<file path="config.mk">
export PLATFORM = ihp-sg13g2
export DESIGN_NAME = addsub_accumulator
export DESIGN_NICKNAME = d
export VERILOG_FILES = /design/src/rtl/addsub_pkg.sv /design/src/rtl/addsub_core.sv /design/src/rtl/addsub_accumulator.sv
export SDC_FILE = /design/constraint.sdc
export NUM_CORES = 1
export LEC_CHECK = 0
export BUFFER_PORTS_ARGS = -buffer_cell sg13g2_buf_2
export CAP_MARGIN = 25
export CELL_PAD_IN_SITES_DETAIL_PLACEMENT = 1
export CELL_PAD_IN_SITES_GLOBAL_PLACEMENT = 1
export CORE_MARGIN = 20
export CORE_UTILIZATION = 25
export CTS_CLUSTER_DIAMETER = 50
export CTS_CLUSTER_SIZE = 8
export DETAILED_ROUTE_END_ITERATION = 10
export GPL_ROUTABILITY_DRIVEN = 0
export HOLD_SLACK_MARGIN = 0.12
export MAX_ROUTING_LAYER = Metal4
export PLACE_DENSITY = 0.5
export SLEW_MARGIN = 10
export SYNTH_ARGS = -nofsm -noshare
export SYNTH_HDL_FRONTEND = slang
export SYNTH_SLANG_ARGS = --single-unit
</file>
<file path="constraint.sdc">
create_clock -name clk -period 4.04 [get_ports clk]
set_clock_uncertainty 0.1 [all_clocks]
set_input_delay 0.606 -clock clk [delete_from_list [all_inputs] [get_ports clk]]
set_output_delay 0.606 -clock clk [all_outputs]
set_load 0.02 [all_outputs]
</file>
<file path="src/rtl/addsub_pkg.sv">
// Shared command encodings and output-stage state type for the add/sub accumulator.
package addsub_pkg;

    typedef enum logic [1:0] {
        CMD_CLEAR = 2'b00,
        CMD_LOAD  = 2'b01,
        CMD_ADD   = 2'b10,
        CMD_SUB   = 2'b11
    } cmd_e;

    typedef enum logic {
        EMPTY = 1'b0,
        FULL  = 1'b1
    } state_e;

endpackage

</file>
<file path="src/rtl/addsub_core.sv">
// Combinational N-bit ripple adder-subtractor: s = a + (b ^ {N{sub}}) + sub.
module addsub_core #(
    parameter int unsigned N = 4
) (
    input  logic [N-1:0] a,
    input  logic [N-1:0] b,
    input  logic         sub,
    output logic [N-1:0] s,
    output logic         cout,
    output logic         ovf
);

    logic [N-1:0] bx;
    logic [N:0]   c;

    always_comb begin
        bx   = b ^ {N{sub}};
        c    = '0;
        c[0] = sub;
        s    = '0;
        for (int unsigned i = 0; i < N; i++) begin
            s[i]   = a[i] ^ bx[i] ^ c[i];
            c[i+1] = (a[i] & bx[i]) | (c[i] & (a[i] ^ bx[i]));
        end
        cout = c[N];
        // Signed overflow: operands agree in sign but the result does not.
        ovf  = (a[N-1] == bx[N-1]) && (s[N-1] != a[N-1]);
    end

endmodule

</file>
<file path="src/rtl/addsub_accumulator.sv">
// Back-pressured accumulator stage (CLEAR/LOAD/ADD/SUB) around addsub_core.
// Define ADDSUB_ACC_SATURATE_EN to saturate acc on signed overflow instead of wrapping.
module addsub_accumulator
    import addsub_pkg::*;
#(
    parameter int unsigned N     = 4,
    parameter int unsigned CNT_W = 8
) (
    input  logic             clk,
    input  logic             rst,
    input  logic             in_valid,
    output logic             in_ready,
    input  logic [1:0]       in_cmd,
    input  logic [N-1:0]     in_data,
    output logic             out_valid,
    input  logic             out_ready,
    output logic [N-1:0]     acc,
    output logic             cout,
    output logic             ovf,
    output logic             zero,
    output logic [CNT_W-1:0] op_cnt
);

    state_e           state_q;
    logic [N-1:0]     acc_q, acc_d;
    logic             cout_q, cout_d;
    logic             ovf_q, ovf_d;
    logic             zero_q, zero_d;
    logic [CNT_W-1:0] cnt_q;
    logic             accept;
    logic             sub;
    logic [N-1:0]     core_s;
    logic             core_cout, core_ovf;

    assign out_valid = (state_q == FULL);
    assign in_ready  = !out_valid || out_ready;
    assign accept    = in_valid && in_ready;
    assign sub       = (in_cmd == CMD_SUB);

    addsub_core #(.N(N)) u_core (
        .a    (acc_q),
        .b    (in_data),
        .sub  (sub),
        .s    (core_s),
        .cout (core_cout),
        .ovf  (core_ovf)
    );

    always_comb begin
        acc_d  = '0;
        cout_d = 1'b0;
        ovf_d  = 1'b0;
        case (in_cmd)
            CMD_CLEAR: acc_d = '0;
            CMD_LOAD:  acc_d = in_data;
            default: begin
                acc_d  = core_s;
                cout_d = core_cout;
                ovf_d  = core_ovf;
`ifdef ADDSUB_ACC_SATURATE_EN
                // Clamp toward the sign of the accumulator operand.
                if (core_ovf) begin
                    acc_d = acc_q[N-1] ? {1'b1, {(N-1){1'b0}}} : {1'b0, {(N-1){1'b1}}};
                end
`endif
            end
        endcase
        zero_d = (acc_d == '0);
    end

    always_ff @(posedge clk or posedge rst) begin
        if (rst) begin
            state_q <= EMPTY;
            acc_q   <= '0;
            cout_q  <= 1'b0;
            ovf_q   <= 1'b0;
            zero_q  <= 1'b1;
            cnt_q   <= '0;
        end else if (accept) begin
            state_q <= FULL;
            acc_q   <= acc_d;
            cout_q  <= cout_d;
            ovf_q   <= ovf_d;
            zero_q  <= zero_d;
            cnt_q   <= cnt_q + CNT_W'(1);
        end else if (out_ready) begin
            state_q <= EMPTY;
        end
    end

    assign acc    = acc_q;
    assign cout   = cout_q;
    assign ovf    = ovf_q;
    assign zero   = zero_q;
    assign op_cnt = cnt_q;

endmodule

</file>
# [Yosys cells after proc, flatten, opt, wreduce, memory -nomap -nowiden]
# Cells that the tools add are included.
# Widths: inputs -> output; s select.
[totals] ff_bits=16 latchBits=0 mem_bits_rw=0 rom_bits=0 mem_count=0
[classes] n_addsub=1 n_mul=0 div=0 n_lt_le_gt_ge=0 eq_ne=4 n_shift=0 n_mux=5 bitwise_logic=21 reduce_logical=8
[op_table] op="$add 8x1->8 const B" n=1
[op_table] op="$and 1x1->1" n=8
[op_table] op="$pmux 4 s2" n=1
[op_table] op="$xor 1x1->1" n=8
[op_table] op="$logic_not 4->1" n=1
[op_table] op="$mux 1" n=4
[op_table] op="$or 1x1->1" n=4
[op_table] op="$xor 4x4->4" n=1
[op_table] op="$eq 2x1->1 const B" n=1
[op_table] op="$eq 2x2->1 const B" n=1
[op_table] op="$logic_and 1x1->1" n=2
[op_table] op="$logic_not 2->1" n=1
[op_table] op="$reduce_bool 2->1" n=1
[op_table] op="$reduce_or 2->1" n=1
[op_table] op="$eq 1x1->1" n=1
[op_table] op="$logic_not 1->1" n=1
[op_table] op="$logic_or 1x1->1" n=1
[op_table] op="$ne 1x1->1" n=1

# [Logic depth before layout (Yosys ltp)]
# Gate-level depths: netlist of run 1.
[logic_depth] depth_word=13 mapped_depth=9 ltp_nobuf=7

# [Hierarchy]
# A second synthesis of run 1 with hierarchy kept.
[unflattened] cells_unflattened=119 hier_area_um2=1937.5
[by_module_without_submodules] mod="addsub_accumulator" instances=1 cells_per_inst=68 area_per_inst_um2=1355.2 seq_area_each_um2=783.8
[by_module_without_submodules] mod="addsub_core" instances=1 cells_per_inst=51 area_per_inst_um2=582.3 seq_area_each_um2=0.0

# [Least setup slack after synthesis of run 1]
# Ideal clock, no wire load.
[synth_path] path_kind="input to register" from="in in_cmd[0]" to="reg zero_q, in the netlist zero" t_arrival_ns=1.538 path_slack_ns=2.273 cell_stages=9 cell_sequence="buf_16 a21oi_2 a21o_1 a221oi_1 buf_4 xnor2_1 a21oi_2 nor4_2 a22oi_1"
[synth_via] elab_chain_len=12
[synth_lines] element="start, declared" line="addsub_accumulator.sv:13" text="input logic [1:0] in_cmd,"
[synth_lines] element="$eq 2x2->1" line="addsub_accumulator.sv:38" text="assign sub = (in_cmd == CMD_SUB);"
[synth_lines] element="$xor 4x4->4" line="addsub_core.sv:17" text="bx = b ^ {N{sub}};"
[synth_lines] element="$xor 1x1->1" line="addsub_core.sv:22, addsub_core.sv:23"
[synth_lines] element="$and 1x1->1" line="addsub_core.sv:23" text="c[i+1] = (a[i] & bx[i]) | (c[i] & (a[i] ^ bx[i]));"
[synth_lines] element="$or 1x1->1" line="addsub_core.sv:23"
[synth_lines] element="$and 1x1->1" line="addsub_core.sv:23"
[synth_lines] element="$or 1x1->1" line="addsub_core.sv:23"
[synth_lines] element="$and 1x1->1" line="addsub_core.sv:23"
[synth_lines] element="$or 1x1->1" line="addsub_core.sv:23"
[synth_lines] element="$xor 1x1->1" line="addsub_core.sv:22" text="s[i] = a[i] ^ bx[i] ^ c[i];"
[synth_lines] element="$pmux 4 s2 (*)" line="addsub_accumulator.sv:53" text="case (in_cmd)"
[synth_lines] element="$logic_not 4->1 (*)" line="addsub_accumulator.sv:68" text="zero_d = (acc_d == '0);"
[synth_lines] element="end signal, assigned" line="addsub_accumulator.sv:84" text="zero_q <= zero_d;"
[synth_lines] element="end, declared" line="addsub_accumulator.sv:28" text="logic zero_q, zero_d;"
# Every way passes the cells marked *; elsewhere a longest branch is shown, timed or not.
# A chain may end at the register's enable or synchronous reset.

# [Final worst setup path of run 1]
# Ends and elaborated chain as after synthesis.

==> results of run 1 <==
==> routing by layer <==
metal	part of all wire (%)	wire length (um)	vias to the layer above
Metal4	0	0	0
Metal5	0	0	-
Metal2	50	2060	447
Metal3	50	2070	0
Metal1	-	-	533
==> critical path, stage by stage <==
cell,delay [ns]
buf_2,0.09
buf_1,0.14
nand2_2,0.14
a221oi_1,0.22
buf_1,0.21
xnor2_1,0.20
a21oi_2,0.10
nor4_2,0.18
a22oi_1,0.08
==> sequential cells by signal, indices dropped and copies added, names as in the netlist <==
name       flops
op_cnt         8
acc            4
cout           1
out_valid      1
ovf            1
zero           1
==> final cells by class <==
cell class	instances	share of cell area, %
clock buffers	5	3.14
inverters	8	1.89
multi-input cells	99	48.0
flip-flops and latches	16	33.9
repair buffers	35	13.0
==> metrics by stage <==
| step | std cells | utilization [%] | area, um^2 | hold slack (ns) |
|---|---|---|---|---|
| 2_1_floorplan | 132 | - | 2100 | 0.220 |
| 3_3_place_gp | 158 | 28.2 | 2240 | 0.173 |
| 3_5_place_dp | 158 | 28.2 | 2240 | 0.179 |
| 4_1_cts | 163 | 29.1 | 2310 | 0.193 |
| 5_1_grt | 163 | 29.1 | 2310 | 0.211 |
| 6_report | 163 | 29.1 | 2310 | 0.185 |
==> synthesized netlist by cell type (5+ instances only) <==
cell type  number  area [um^2]
nand3_1         6         54.4
a21oi_1         5         45.4
xnor2_1        13          189
and4_1          5         72.6
nand2_1        14          102
inv_1           8         43.5
xor2_1          5         72.6
o21ai_1        12          109
nor2_1          5         36.3
a22oi_1         5         54.2
dfrbpq_1       16          784
==> cell usage in the layout (no fill, tap or decap), drive strengths merged, types with 2 or more instances in the layout <==
cell    count
or2         2
nor2        5
a21oi       7
nor4        4
buf        40
and2        3
nand2b      3
a21o        3
xnor2      13
and4        5
o21ai      12
dfrbpq     16
a221oi      2
inv         8
nand3       6
a22oi       5
nand2      16
nand4       2
mux2        3
xor2        5
==> cell families after synthesis <==
group	count (synthesis)	synth area share, %
buf+inv	17	10.0
xor+xnor	18	12.4
mux	3	2.67
compound gates	29	14.5
simple gates	49	23.1
flops	16	37.3
==> worst max path at each step <==
stage                         start     end  slack, ns  depth (start not counted)
after global routing      in_cmd[0]    zero       1.89                          9
final                     in_cmd[0]    zero       2.02                          9
after CTS                 in_cmd[0]    zero       2.03                          9
after detailed placement  in_cmd[0]  acc[2]       1.83                          9
after floorplan           in_cmd[0]    zero       2.27                          9
after global placement    in_cmd[0]    zero       1.88                          9
==> power breakdown <==
part	internal (W)	total [W]	switching [W]
Combinational	0.0000768	0.000176	0.0000987
Sequential	0.000275	0.000302	0.0000276
Clock	0.0000452	0.0000787	0.0000332
Total	0.000397	0.000557	0.000160
==> metrics.md, run 1 <==
| Metric | Value |
|---|---|
| Status | `complete, no violations` |
| Area of the multi-input gates | `1110 um^2` |
| CP startpoint kind | `primary input` |
| DRC Markers | `0` |
| Arr. time, crit path | `between 1.5 and 2 ns` |
| Largest net degree at the start of global routing | `9` |
| Final setup fails | `0` |
| All-Layer GR Usage | `4.73%` |
| Clock latency on the worst-skew pair | `0.18 ns` |
| Num CTS Buffers | `5` |
| Worst slew margin | `approximately 91%` |
| Postcts setup bufs | `0` |
| Total grt overflow | `0` |
| Die height | `132 um` |
| R2r endpoint | `zero` |
| Crit path setup slack, layout | `2.02 ns` |
| Iter 0 DRT Violations | `16` |
| Leakage power | `346 nW` |
| Vias per cell | `6.01` |
| Critical path type | `primary input to flop` |
| Clock-pin slew of the registers on the worst-case setup and hold paths | `roughly 0.03 ns` |
| Mapped Area | `2100 um^2` |
| CTS tree | `built` |
| Worst r2r path cells | `9` |
| Die ar. | `17300 um^2` |
| CP required | `roughly 4 ns` |
| VDD IR max | `between 0.0015 and 0.002 V` |
| Initial Util | `26.5%` |
| Period utilization | `50.0%` |
| Die W | `132 um` |
| Area Overhead vs Synth | `9.84%` |
| Pins over their fanout limit | `0` |
| Vias in the first global route | `1107` |
| Fill count | `594` |
| Max Root-Sink Buffers | `2` |
| Row Count | `23` |
| Primary FF master, synth | `dfrbpq_1` |
| Post-Place Worst Slack | `between 1.5 and 2 ns` |
| Post-Synthesis Mean Instance Area | `about 16 um^2` |
| Crit end category | `flop` |
| Max capacitance violation total | `0` |
| Share of cells above drive strength 1 | `~26%` |
| First-pass GRT wire length | `about 6700 um` |
| I/O pin cnt | `27` |
| Startpoint of the worst hold path | `op_cnt[7]` |
| # diodes | `0` |
| R2r startpoint | `acc[0]` |
| Well Taps | `0` |
| Pins over their slew limit | `0` |
| Root buffer cell | `buf_4` |
| Core area | `7930 um^2` |
| Grt peak-use layer | `Metal2` |
| Setup_tns | `0 ns` |
| Yosys cell types | `33` |
| Pre-antenna DRT Iters | `2` |
| Ys Warns | `1` |
| Worst hold path type | `flop to flop` |
| GR Layer Usage Metal4 | `0%` |
| Synthesized flop and latch total | `16` |
| Worst hold path endpoint | `op_cnt[7]` |
| CTS HTree Levels | `2` |
| # port buffers | `26` |
| Sequential area share after synthesis | `37.3%` |
| Total power | `0.000557 W` |
| Initial antenna violation count | `0` |
| RSZ-0062 raised after global routing | `no` |
| R2R Setup Slk | `2.31 ns` |
| DP HPWL | `about 3400 um` |
| Peak Freq | `0.496 GHz` |
| Fin crit period | `2.02 ns` |
| Routed Antenna Nets | `0` |
| Final Hold Vio Count | `0` |
| Layout Nets | `~180` |
| Register Area | `784 um^2` |
| Min-Delay Path Depth | `1` |
| Grt Metal2 use | `7.78%` |
| Worst-path fanout max | `8` |
| Routed WL per cell | `25.4 um` |
| Cts hold-fix bufs | `0` |
| Via count | `980` |
| Worst Tran Pin Value | `around 0.23 ns` |
| Post_cts resized | `0` |
| Power per Cell Area | `241 nW/um^2` |
| Syn Nets | `142` |
| Cells after Synth | `roughly 130` |
| WL final | `4130 um` |
| Clock Sinks | `16` |
| Metal3 GRT Util | `5.99%` |
Power figures use the tool's default switching activity.
==> run 2, diff against run 1 <==
--- a/config.mk
+++ b/config.mk
@@ -17,7 +17,7 @@
 export GPL_ROUTABILITY_DRIVEN = 0
 export HOLD_SLACK_MARGIN = 0.12
 export MAX_ROUTING_LAYER = Metal4
-export PLACE_DENSITY = 0.5
+export PLACE_DENSITY = 0.52
 export SLEW_MARGIN = 10
 export SYNTH_ARGS = -nofsm -noshare
 export SYNTH_HDL_FRONTEND = slang
==> constraint.sdc (replaced) <==
create_clock -name clk -period 1.8 [get_ports clk]
set_clock_uncertainty 0.1 [all_clocks]
set_input_delay 0.27 -clock clk [delete_from_list [all_inputs] [get_ports clk]]
set_output_delay 0.27 -clock clk [all_outputs]
set_load 0.02 [all_outputs]
==> run 2 against run 1 <==
  * Hold slack worse by 0.0062 ns
  * Via count is 0.71% higher
  * Total power is 130% higher
  * Sequential share of layout area is 0.32 points lower
  * Critical path type is now flop to flop
==> metrics.md, run 2 (synthesized netlist as in run 1, its figures left out) <==
| Metric | Value |
|---|---|
| Status | `complete, no violations` |
| Die height | `132 um (unchanged)` |
| Startpoint of the worst hold path | `in_valid` |
| Crit end category | `flop` |
| Leading cell type in the layout, fill and taps excluded | `buf_2` |
| CTS tree | `built` |
| Pins over their fanout limit | `0 (unchanged)` |
| CP required | `1.76 ns (-2.24 ns)` |
| Final Hold Vio Count | `0 (unchanged)` |
| R2r endpoint | `ovf` |
| Clk pwr share | `14.2% (about the same)` |
| Commonest non-fill, non-tap cells in the layout | `buf_2 (26), dfrbpq_1 (16), nand2_1 (14)` |
| Iter 0 DRT Violations | `33 (+17)` |
| Switching power | `0.000370 W (+130%)` |
| Share of cells above drive strength 1 | `25.3% (-0.47 points)` |
| Max capacitance violation total | `0 (unchanged)` |
| Final setup fails | `0 (unchanged)` |
| Worst hold path endpoint | `out_valid` |
| Worst path max stage delay | `0.25 ns (+0.03 ns)` |
| WL final | `4420 um (+6.9%)` |
| Pins over their slew limit | `0 (unchanged)` |
| Total power | `0.00126 W (+130%)` |
| Routed Antenna Nets | `0 (unchanged)` |
| Fill count | `605 (+1.9%)` |
| Cell Int Power | `0.000892 W (+120%)` |
| Wire length on Metal2 | `2360 um (+14%)` |
| Initial antenna violation count | `0 (unchanged)` |
| DP HPWL | `3610 um (+7.4%)` |
| All-Layer GR Usage | `5.03% (+0.30 points)` |
| Peak Freq | `0.628 GHz` |
| Worst r2r path cells | `8 (-1)` |
| Vias in the first global route | `1114 (+0.63%)` |
| Worst Tran Pin Value | `0.247 ns (+0.0185 ns)` |
| I/O pin cnt | `27 (unchanged)` |
| Buffers and inverters on the worst path | `3 (unchanged)` |
| Row Count | `23 (unchanged)` |
| Worst-path fanout max | `6 (-2)` |
| CP startpoint kind | `flop` |
| # diodes | `0 (unchanged)` |
| Well Taps | `0 (unchanged)` |
| Pre-antenna DRT Iters | `2 (unchanged)` |
| Critical path's slowest cell | `dfrbpq_1` |
| Die W | `132 um (unchanged)` |
| Worst slew margin | `90.1% (-0.74 points)` |
| Crit path max-delay family | `buffers and inverters` |
| # port buffers | `26 (unchanged)` |
| Crit path top cell by count | `buf_1` |
| Via count | `987 (+0.71%)` |
| Root buffer cell | `buf_4` |
| Core area | `7930 um^2 (unchanged)` |
| Cts hold-fix bufs | `0 (unchanged)` |
| Total grt overflow | `0 (unchanged)` |
| Switch share | `29.3% (+0.62 points)` |
| Top sig layer | `Metal3` |
| Min-Delay Path Depth | `2 (+1)` |
| Leakage power | `342 nW (-1.2%)` |
| CTS HTree Levels | `2 (unchanged)` |
| Setup_tns | `0 ns (unchanged)` |
| Max FFs per register | `8 (unchanged)` |
| Clock Sinks | `16 (unchanged)` |
| Reg power frac | `54.1% (-0.2 points)` |
| Area Overhead vs Synth | `10.9%` |
| R2r startpoint | `acc[1]` |
| Initial Util | `26.5% (unchanged)` |
| VDD IR max | `0.00698 V (+280%)` |
| First-pass GRT wire length | `7060 um (+5.0%)` |
| Fin crit period | `1.59 ns` |
| R2R Setup Slk | `0.21 ns (-2.10 ns)` |
| Num CTS Buffers | `5 (unchanged)` |
| Largest net degree at the start of global routing | `9 (unchanged)` |
| Layout Nets | `178 (+1.7%)` |
| Max Root-Sink Buffers | `2 (unchanged)` |
| Metal4 WL | `0 um (unchanged)` |
| Power per Cell Area | `541 nW/um^2 (+120%)` |
| Clock-pin slew of the registers on the worst-case setup and hold paths | `0.04 ns (about the same)` |
| DRC Markers | `0 (unchanged)` |
| Period utilization | `between 80% and 90%` |
| Postcts setup bufs | `0 (unchanged)` |
| Vias per cell | `5.95 (-1.1%)` |
| Comb power frac | `31.7% (+0.2 points)` |
| CP Cell Sequence | `inv_1, a21o_1, a221oi_1, buf_1, buf_1, mux2_2, mux2_1, o21ai_1` |
| Die ar. | `17300 um^2 (unchanged)` |
| Clock latency on the worst-skew pair | `0.18 ns (about the same)` |
| Metal3 Routed Length | `2060 um (-0.29%)` |
| Worst hold path type | `primary input to flop` |
| Routed WL per cell | `26.6 um (+5.0%)` |
| Post_cts resized | `0 (unchanged)` |
| Arr. time, crit path | `1.55 ns (-0.43 ns)` |
| Critical path type | `flop to flop` |
| RSZ-0062 raised after global routing | `no` |
run 2: changes by cell type in the layout (fill, tap and decap cells not counted):
cell / change
buf_1: +3
run 2: worst max path at each step:
stage	from	slack, ns	cells after the start	end
2_1_floorplan	acc[1]	0.35	8	zero
3_3_place_gp	in_data[1]	0.17	9	ovf
3_5_place_dp	in_data[0]	0.12	9	ovf
4_1_cts	acc[1]	0.19	8	ovf
5_1_grt	acc[1]	0.07	8	cout
6_report	acc[1]	0.21	8	ovf
run 2: layout make-up:
class	count	area, um^2	area share (%)
Sequential cell	16	784	33.6
Inverter	8	43.5	1.87
Timing Repair Buffer	38	323	13.9
Multi-Input combinational cell	99	1110	47.5
Clock buffer	5	72.6	3.11
run 2: metal layers:
metal | up-vias | global-route usage [%]
Metal1 | 539 | -
Metal5 | - | -
Metal4 | 0 | 0
Metal2 | 448 | 8.80
Metal3 | 0 | 5.97
run 2: through the flow:
stage	cell area, um^2	worst slack (ns)	instances	utilization, %	hold slack, ns
floorplan	2100	0.354	132	-	0.220
global placement	2260	0.171	161	28.5	0.173
detailed placement	2260	0.124	161	28.5	0.181
CTS	2330	0.185	166	29.4	0.170
global route	2330	0.0680	166	29.4	0.159
finish	2330	0.207	166	29.4	0.178
run 2: power groups by stage:
stage / clock [W] / sequential (W) / combinational [W]
after global routing: 0.000199 / 0.000696 / 0.000439
after CTS: 0.000185 / 0.000687 / 0.000408
after detailed placement: 0 / 0.000691 / 0.000406
after global placement: 0 / 0.000685 / 0.000397
final: 0.000180 / 0.000682 / 0.000400
after floorplan: 0 / 0.000724 / 0.000231
